### src/rtl/window_block_loader_if.sv
// window_block_loader_if: pipelined fixed-latency memory read port
//   en    read strobe            (master -> memory)
//   addr  read address           (master -> memory)
//   rdata read data, valid a fixed latency after en (memory -> master)
interface window_block_loader_if #(
    parameter int ADDR_W = 16,
    parameter int DATA_W = 16
);
    logic              en;
    logic [ADDR_W-1:0] addr;
    logic [DATA_W-1:0] rdata;
    modport master (output en, addr, input rdata);
    modport slave (input en, addr, output rdata);
endinterface

### src/rtl/window_block_loader.sv
// window_block_loader: fetches a KxK image window or a linear block into a flat register array
//   clk, reset (async, active-low)
//   start/mode/base_addr/img_width/img_height/org_row/org_col/k_size/lin_size: request, latched on accept
//   busy, done: status; done pulses once when win_out is complete
//   mem: read port (en/addr out, rdata in, MEM_LAT cycles after en)
//   win_out: slot e at bits [e*DATA_W +: DATA_W]
//   Optional PAD_EN: out-of-image window elements are not read and load as 0
module window_block_loader #(
    parameter int DATA_W  = 16,
    parameter int ADDR_W  = 16,
    parameter int MAX_K   = 5,
    parameter int MEM_LAT = 1
) (
    input  logic                          clk,
    input  logic                          reset,
    input  logic                          start,
    input  logic                          mode,
    input  logic [ADDR_W-1:0]             base_addr,
    input  logic [ADDR_W-1:0]             img_width,
    input  logic [ADDR_W-1:0]             img_height,
    input  logic [ADDR_W-1:0]             org_row,
    input  logic [ADDR_W-1:0]             org_col,
    input  logic [ADDR_W-1:0]             k_size,
    input  logic [ADDR_W-1:0]             lin_size,
    output logic                          busy,
    output logic                          done,
    window_block_loader_if.master         mem,
    output logic [MAX_K*MAX_K*DATA_W-1:0] win_out
);
    localparam int NE = MAX_K * MAX_K;
    localparam int SW = NE > 1 ? $clog2(NE) : 1;
    typedef enum logic [1:0] {IDLE, ISSUE, DRAIN, DONE} state_t;
    state_t            state, state_nx;
    logic              mode_q;
    logic [ADDR_W-1:0] base_q, width_q, row_q, col_q, k_q, n_q, e, i, j, addr_q;
    logic [ADDR_W-1:0] k_in, n_in, r, c;
    logic              accept, issue, pad, drain_ok;
    logic              vld_p  [MEM_LAT];
    logic              pad_p  [MEM_LAT];
    logic [SW-1:0]     slot_p [MEM_LAT];
    logic [DATA_W-1:0] win    [NE];
`ifdef PAD_EN
    logic [ADDR_W-1:0] height_q;
`else
    logic              unused_height;
    assign unused_height = ^img_height;
`endif

    assign k_in   = k_size > ADDR_W'(MAX_K) ? ADDR_W'(MAX_K) : k_size;
    assign n_in   = mode ? (lin_size > ADDR_W'(NE) ? ADDR_W'(NE) : lin_size) : k_in * k_in;
    assign accept = state == IDLE && start;
    assign r      = row_q + i;
    assign c      = col_q + j;

    // The last stage empties on this edge, so only earlier stages must be clear.
    always_comb begin
        drain_ok = 1'b1;
        for (int s = 0; s < MEM_LAT - 1; s++) drain_ok = drain_ok & ~vld_p[s];
    end

    always_ff @(posedge clk or negedge reset)
        if (!reset) state <= IDLE;
        else state <= state_nx;

    always_comb begin
        case (state)
            IDLE:    state_nx = start ? (n_in == '0 ? DRAIN : ISSUE) : IDLE;
            ISSUE:   state_nx = e == n_q - ADDR_W'(1) ? DRAIN : ISSUE;
            DRAIN:   state_nx = drain_ok ? DONE : DRAIN;
            default: state_nx = IDLE;
        endcase
    end

    // Address is driven only on a real read; otherwise the last issued one is held.
    always_comb begin
        pad = 1'b0;
`ifdef PAD_EN
        pad = state == ISSUE && !mode_q &&
              (r[ADDR_W-1] || r >= height_q || c[ADDR_W-1] || c >= width_q);
`endif
        issue    = state == ISSUE;
        busy     = issue || state == DRAIN;
        done     = state == DONE;
        mem.en   = issue && !pad;
        mem.addr = mem.en ? (mode_q ? base_q + e : base_q + r * width_q + c) : addr_q;
    end

    always_ff @(posedge clk or negedge reset) begin
        if (!reset) begin
            {mode_q, base_q, width_q, row_q, col_q, k_q, n_q, e, i, j, addr_q} <= '0;
`ifdef PAD_EN
            height_q <= '0;
`endif
            for (int s = 0; s < MEM_LAT; s++) begin
                vld_p[s]  <= 1'b0;
                pad_p[s]  <= 1'b0;
                slot_p[s] <= '0;
            end
            for (int s = 0; s < NE; s++) win[s] <= '0;
        end else begin
            addr_q    <= mem.addr;
            vld_p[0]  <= issue;
            pad_p[0]  <= pad;
            slot_p[0] <= e[SW-1:0];
            for (int s = 1; s < MEM_LAT; s++) begin
                vld_p[s]  <= vld_p[s-1];
                pad_p[s]  <= pad_p[s-1];
                slot_p[s] <= slot_p[s-1];
            end
            if (accept) begin
                mode_q  <= mode;
                base_q  <= base_addr;
                width_q <= img_width;
`ifdef PAD_EN
                height_q <= img_height;
`endif
                row_q   <= org_row;
                col_q   <= org_col;
                k_q     <= k_in;
                n_q     <= n_in;
                {e, i, j} <= '0;
            end else if (issue) begin
                e <= e + ADDR_W'(1);
                j <= j == k_q - ADDR_W'(1) ? '0 : j + ADDR_W'(1);
                i <= j == k_q - ADDR_W'(1) ? i + ADDR_W'(1) : i;
            end
            // Accept only happens in IDLE, when the return pipeline is already empty.
            for (int s = 0; s < NE; s++)
                if (accept && ADDR_W'(s) >= n_in) win[s] <= '0;
                else if (vld_p[MEM_LAT-1] && slot_p[MEM_LAT-1] == SW'(s))
                    win[s] <= pad_p[MEM_LAT-1] ? '0 : mem.rdata;
        end
    end

    for (genvar g = 0; g < NE; g++) assign win_out[g*DATA_W +: DATA_W] = win[g];
endmodule

### src/flat_wrapper.sv
// flat-port wrapper written by rule: the top's interface ports become plain ports
module window_block_loader_flat 
#(
    parameter int DATA_W  = 16,
    parameter int ADDR_W  = 16,
    parameter int MAX_K   = 5,
    parameter int MEM_LAT = 1
)
  (clk, reset, start, mode, base_addr, img_width, img_height, org_row, org_col, k_size, lin_size, busy, done, win_out, mem_en, mem_addr, mem_rdata);
  window_block_loader_if #(.ADDR_W(ADDR_W), .DATA_W(DATA_W)) mem_i ();
  input  logic clk;
  input  logic reset;
  input  logic start;
  input  logic mode;
  input  logic [ADDR_W-1:0] base_addr;
  input  logic [ADDR_W-1:0] img_width;
  input  logic [ADDR_W-1:0] img_height;
  input  logic [ADDR_W-1:0] org_row;
  input  logic [ADDR_W-1:0] org_col;
  input  logic [ADDR_W-1:0] k_size;
  input  logic [ADDR_W-1:0] lin_size;
  output logic busy;
  output logic done;
  output logic [MAX_K*MAX_K*DATA_W-1:0] win_out;
  output wire logic [$bits(mem_i.en)-1:0] mem_en;
  output wire logic [$bits(mem_i.addr)-1:0] mem_addr;
  input wire logic [$bits(mem_i.rdata)-1:0] mem_rdata;
  assign mem_en = mem_i.en;
  assign mem_addr = mem_i.addr;
  assign mem_i.rdata = mem_rdata;
  window_block_loader #(.DATA_W(DATA_W), .ADDR_W(ADDR_W), .MAX_K(MAX_K), .MEM_LAT(MEM_LAT)) u_core (.clk(clk), .reset(reset), .start(start), .mode(mode), .base_addr(base_addr), .img_width(img_width), .img_height(img_height), .org_row(org_row), .org_col(org_col), .k_size(k_size), .lin_size(lin_size), .busy(busy), .done(done), .mem(mem_i), .win_out(win_out));
endmodule
### config.mk
export PLATFORM = asap7
export DESIGN_NAME = window_block_loader_flat
export DESIGN_NICKNAME = d
export VERILOG_FILES = /design/src/rtl/window_block_loader_if.sv /design/src/rtl/window_block_loader.sv /design/src/flat_wrapper.sv
export SDC_FILE = /design/constraint.sdc
export NUM_CORES = 2
export LEC_CHECK = 0
export BUFFER_PORTS_ARGS = -buffer_cell BUFx2_ASAP7_75t_R
export CAP_MARGIN = 30
export CORE_ASPECT_RATIO = 0.75
export CORE_MARGIN = 1.2
export CORE_UTILIZATION = 24
export CORNER = TC
export DETAILED_ROUTE_END_ITERATION = 8
export PLACE_DENSITY = 0.44
export SYNTH_ARGS = -nofsm -noshare
export SYNTH_HDL_FRONTEND = slang
export SYNTH_SLANG_ARGS = --single-unit
### constraint.sdc
# times in ps, capacitances in fF
create_clock -name clk -period 1750 [get_ports clk]
set_input_delay 175 -clock clk [delete_from_list [all_inputs] [get_ports clk]]
set_output_delay 175 -clock clk [all_outputs]
set_load 5 [all_outputs]
After elaboration in Yosys (flattened, before gate mapping)
Index checks and enable logic that the tools add are counted.
{ "classes": {"muxes": 67, "n_addsub": 10, "eq_ne": 29, "magnitude_cmp": 27, "mul": 2, "n_reduce_logical": 83} }
{ "op_table": {"columns": ["operator", "n"], "rows": [
  ["$mux 16", 63],
  ["$ge 5x16->1 const A", 9],
  ["$ge 4x16->1 const A", 8],
  ["$add 16x16->16", 5],
  ["$ge 3x16->1 const A", 4],
  ["$reduce_bool 2->1", 27],
  ["$logic_and 1x1->1", 51],
  ["$add 16x1->16 const B", 3],
  ["$eq 5x5->1 const B", 9],
  ["$eq 5x4->1 const B", 8],
  ["$eq 16x16->1", 2],
  ["$ge 1x16->1 const A", 2],
  ["$ge 2x16->1 const A", 2],
  ["$mul 16x16->16", 2],
  ["$sub 16x1->16 const B", 2],
  ["$eq 5x3->1 const B", 4],
  ["$gt 16x3->1 const B", 1],
  ["$gt 16x5->1 const B", 1],
  ["$logic_not 16->1", 1],
  ["$eq 5x2->1 const B", 2],
  ["$mux 2", 3],
  ["$pmux 2 s3", 1],
  ["$eq 5x1->1 const B", 1],
  ["$logic_not 5->1", 1],
  ["other kinds (5)", 6]
]} }
{ "totals": {"ff_bits": 569, "inputBits": 132, "wordCells": 257} }

Longest topological paths before layout
{ "logic_depth": {"word_depth": 8, "mapped_depth": 38, "depth_no_buf": 37} }

Least setup slack after synthesis
Ideal clock, no wire load.
{ "synth_path": {"kind": "flip-flop to output port", "start": "register u_core.i[0]", "end": "output mem_addr[15]", "path_slack_ps": 376.5, "n_path_buf": 1, "stages_incl_launch_ff": 39, "required_time_ps": 1575.0, "t_arrival_ps": 1198.5, "cell_sequence": "DFFASRHQNx1 > BUFx3 > OR2x2 > INVx1 > FAx1 > MAJx2 > OA21x2 > OA31x2 > OA21x2 > OR3x1 > AND2x2 > MAJx2 > MAJx2 > XNOR2x2 > OR2x2 > FAx1 > INVx1 > FAx1 > [3 not listed] > FAx1 > INVx1 > FAx1 > XOR2x2 > XNOR2x2 > XNOR2x2 > XNOR2x1 > XNOR2x2 > XNOR2x1 > XNOR2x2 > XNOR2x2 > XNOR2x2 > OR3x1 > AO21x1 > AO21x1 > NAND3x1 > AND3x1 > OA31x2"} }
{ "synth_via": {"elab_chain_len": 6} }
{ "synth_lines": {"columns": ["item", "line_no", "rtl"], "rows": [
  ["from (decl)", "window_block_loader.sv:35", "logic [ADDR_W-1:0] base_q, width_q, row_q, col_q, k_q, n_q, e, i, j, addr_q;"],
  ["from (signal assigned)", "window_block_loader.sv:125", "i <= j == k_q - ADDR_W'(1) ? i + ADDR_W'(1) : i;"],
  ["$add 16x16->16", "window_block_loader.sv:52", "assign r = row_q + i;"],
  ["$mul 16x16->16", "window_block_loader.sv:85", "mem.addr = mem.en ? (mode_q ? base_q + e : base_q + r * width_q + c) : addr_q;"],
  ["$add 16x16->16 (2 in series)", "window_block_loader.sv:85", null],
  ["$mux 16 (2 in series)", "window_block_loader.sv:85", null],
  ["to (decl)", "flat_wrapper.sv:26", "output wire logic [$bits(mem_i.addr)-1:0] mem_addr;"]
]} }
No other way between the ends.

Worst setup path in the final report
Same ends and word-level chain as after synthesis.

==> impl_results.md <==
- Cells after Synth: 3204
- Row cnt: 139
- Worst Setup SP: u_core.i[0]
- Tightest Hold Check Type: register to register
- Post-route insts no fill: 4549
- CTS Hold Bufs: 0
- Via Count: 34409
- RSZ-0062 raised after global routing: no
- Setup Fix Bufs, Post-CTS: 0
- Port bufs: 534
- Post-synthesis compound-gate area fraction: 20.40%
- Io pins: 551
- Adder-cell share of the synthesized area: ~7%
- Post-route ant nets: 0
- Setup TNS: 0 ps
- Cell area after synthesis: approximately 450 µm²
- Share of layout cells above drive strength 1: 33.12%
- Critical path fanouts, max: 10
- Largest family of logic cells by synthesized area: compound AO/OA/AOI/OAI gates
- Multi-input logic area: between 200 and 250 µm²
- Critical Path AT: 1403 ps
- Worst skew pair latency: roughly 90 ps
- Initial DRC count: 931
- Minimum clock period: 1578 ps
- Critical-path top delay cell: DFFASRHQNx1
- TritonCTS Buffers: 34
- ANT cells: 0
- Critical path class: register to primary output
- Most used DFF post-synth: DFFASRHQNx1
- Final Slew Violations: 0
- Initial Util: 24.13%
- CP endpoint: mem_addr[15]
- Xor/xnor share of the synthesized area: about 5%
- FF+latch count, synth: 545
- Required @ worst endpoint: 1575 ps
- Post-synth ARST share: 100.0%
- Core ar.: 1885 µm²
- Cell variety after synth: 40
- Final setup fails: 0
- Final Skew: 10.05 ps
- Placer Congestion: approximately 0.56
- Residual DRC: 0
- Register clock-pin slew on the reported worst setup and hold paths: 17 ps
- CTS resizes: 0
- TritonCTS clock tree: done
- Vias in the first global route: 28639
- Total wire length: around 15000 µm
- Simple-gate area share of the yosys netlist: about an eighth
- Syn_area_per_cell: 0.1420 µm²
- Largest net degree at the start of global routing: 91
- R2r startpoint: u_core.i[0]
- Via/cell ratio: 7.564
- Crit. End Element: primary output
- Fin nets: ~4400
- Die W: 52.67 µm
- Filler cells: 8720
- Synth-to-layout area growth: 17.52%
- First drt pass iteration count: 4
- Die height: 40.10 µm
- Register area share after synthesis: 45.42%
- Clock sink count: 545
- R2R Path End: u_core.addr_q[15]
- GRT Overall Usage: roughly 8.2%
- Sequential Area: 206.6 µm²
- Die area: about 2100 µm²
- Reg2reg setup slack: 446 ps
- Max transition margin: 21.11%
- Period utilization: 90.17%
- H-tree depth: 2
- Number of max-cap violations: 0
- FMAX: roughly 630 MHz
- Startpoint types: register
- Worst-Margin Slew: 252.4 ps
- Yosys warns: 1
- Post-detailed-route wirelength per cell: ~3.3 µm
- First-pass GRT wire length: 20760 µm
- Overflow after GRT: 0
- Reg2Reg Depth: 37
- CP max stage delay: ~94 ps
- DP Cell Count: 4488
- Maximum root-to-sink buffer count: 3
- Outcome: completed
- Final hold violations: 0
- DP HPWL: between 10000 and 15000 µm
- CTS Root Cell: BUFx16f
area by class of cell:
cell class                 count  share of cell area, %
tap                          419                  2.286
timing repair buffer         567                  8.017
sequential                   545                  38.65
inverter                     593                  4.853
clock buffer                  48                  3.033
tie                          545                  4.460
multi-input combinational   1820                  38.21
clock inverter                12                 0.4937
placed cells by master (no fill, tap or decap), types with 96 or more instances in the layout:
cell	count
OA211x2	329
BUFx2	539
DFFASRHQNx1	545
AO21x1	310
NAND2x1	186
FAx1	125
NOR2x1	171
INVx1	593
AO32x1	96
TIEHIx1	545
XNOR2x2	98
cell usage after synthesis, types with 6 or more instances:
| cell | number | area share [%] |
|---|---|---|
| NAND2x1 | 186 | 3.6 |
| AO32x1 | 96 | 2.5 |
| XOR2x2 | 41 | 1.4 |
| MAJx2 | 47 | 1.4 |
| BUFx3 | 7 | 0.13 |
| AND2x2 | 58 | 1.1 |
| FAx1 | 125 | 5.6 |
| BUFx2 | 237 | 3.8 |
| OR5x1 | 7 | 0.18 |
| OA22x2 | 6 | 0.19 |
| XNOR2x2 | 98 | 3.5 |
| OR2x2 | 89 | 1.7 |
| OAI21x1 | 31 | 0.79 |
| NOR2x1 | 171 | 3.3 |
| OR3x1 | 56 | 1.1 |
| OA21x2 | 65 | 1.5 |
| AO21x1 | 310 | 6.0 |
| AND3x1 | 29 | 0.56 |
| OA211x2 | 329 | 8.4 |
| DFFASRHQNx1 | 545 | 45 |
| INVx1 | 593 | 5.7 |
| OR4x1 | 26 | 0.58 |
| AOI21x1 | 14 | 0.36 |
worst min-delay path by stage:
stage / from / end / cells after the start
floorplan: u_core.k_q[1] / u_core.k_q[1] / 1
global placement: u_core.addr_q[8] / u_core.addr_q[8] / 1
detailed placement: u_core.addr_q[8] / u_core.addr_q[8] / 1
CTS: u_core.addr_q[8] / u_core.addr_q[8] / 1
global route: u_core.addr_q[8] / u_core.addr_q[8] / 1
finish: u_core.addr_q[8] / u_core.addr_q[8] / 1
metrics by stage:
stage / area (µm²) / hold slack, ps / setup slack (ps) / util, %
floorplan: 478.6 / 60.68 / 376.5 / -
global placement: 514.8 / 54.84 / 264.0 / 27.31
detailed placement: 515.2 / 54.86 / 260.8 / 27.34
CTS: 534.1 / 54.51 / 148.5 / 28.34
global route: 534.5 / 56.22 / 113.2 / 28.36
finish: 534.5 / 54.12 / 172.0 / 28.36
state kept, by name, indices dropped and copies added (netlist names):
name / cells
u_core.addr_q: 16
u_core.base_q: 16
u_core.col_q: 16
u_core.e: 16
u_core.i: 16
u_core.j: 16
u_core.k_q: 3
u_core.mode_q: 1
u_core.n_q: 5
u_core.row_q: 16
u_core.slot_p: 5
u_core.state: 2
u_core.vld_p: 1
u_core.width_q: 16
u_core.win_out: 400
cell families after synthesis:
| logic type | Yosys count |
|---|---|
| buffers and inverters | 838 |
| adder cells (fa/ha/maj) | 172 |
| flip-flops | 545 |
| other | 1 |
| AO/OA/AOI/OAI | 870 |
| AND/OR/NAND/NOR | 634 |
| XOR/XNOR | 144 |
worst max-delay path: cells and delay by family, from the launching register on:
kind / cells / cell delay (ps)
and+or+nand+nor: 7 / 200
xor gates and xnor gates: 10 / 314
buffers and inverters: 5 / 101
DFF: 1 / 94
adders and majority gates: 10 / 429
AOI/OAI and AO/OA: 6 / 171
routing by layer:
| metal | global-route usage, % | vias to the layer above | share of wire, % | wire length [µm] |
|---|---|---|---|---|
| M1 | - | 11449 | - | - |
| M3 | 15.59 | 2009 | 46 | 6922 |
| M6 | 0 | 0 | 0 | 0 |
| M4 | 2.225 | 387 | 9.0 | 1349 |
| M2 | 21.01 | 20564 | 42 | 6341 |
| M5 | 1.465 | 0 | 3.0 | 452 |
| M7 | 0 | - | 0 | 0 |
Power is not shown: default switching activity piles up to over one toggle a cycle in this logic, so the estimate is an artifact.
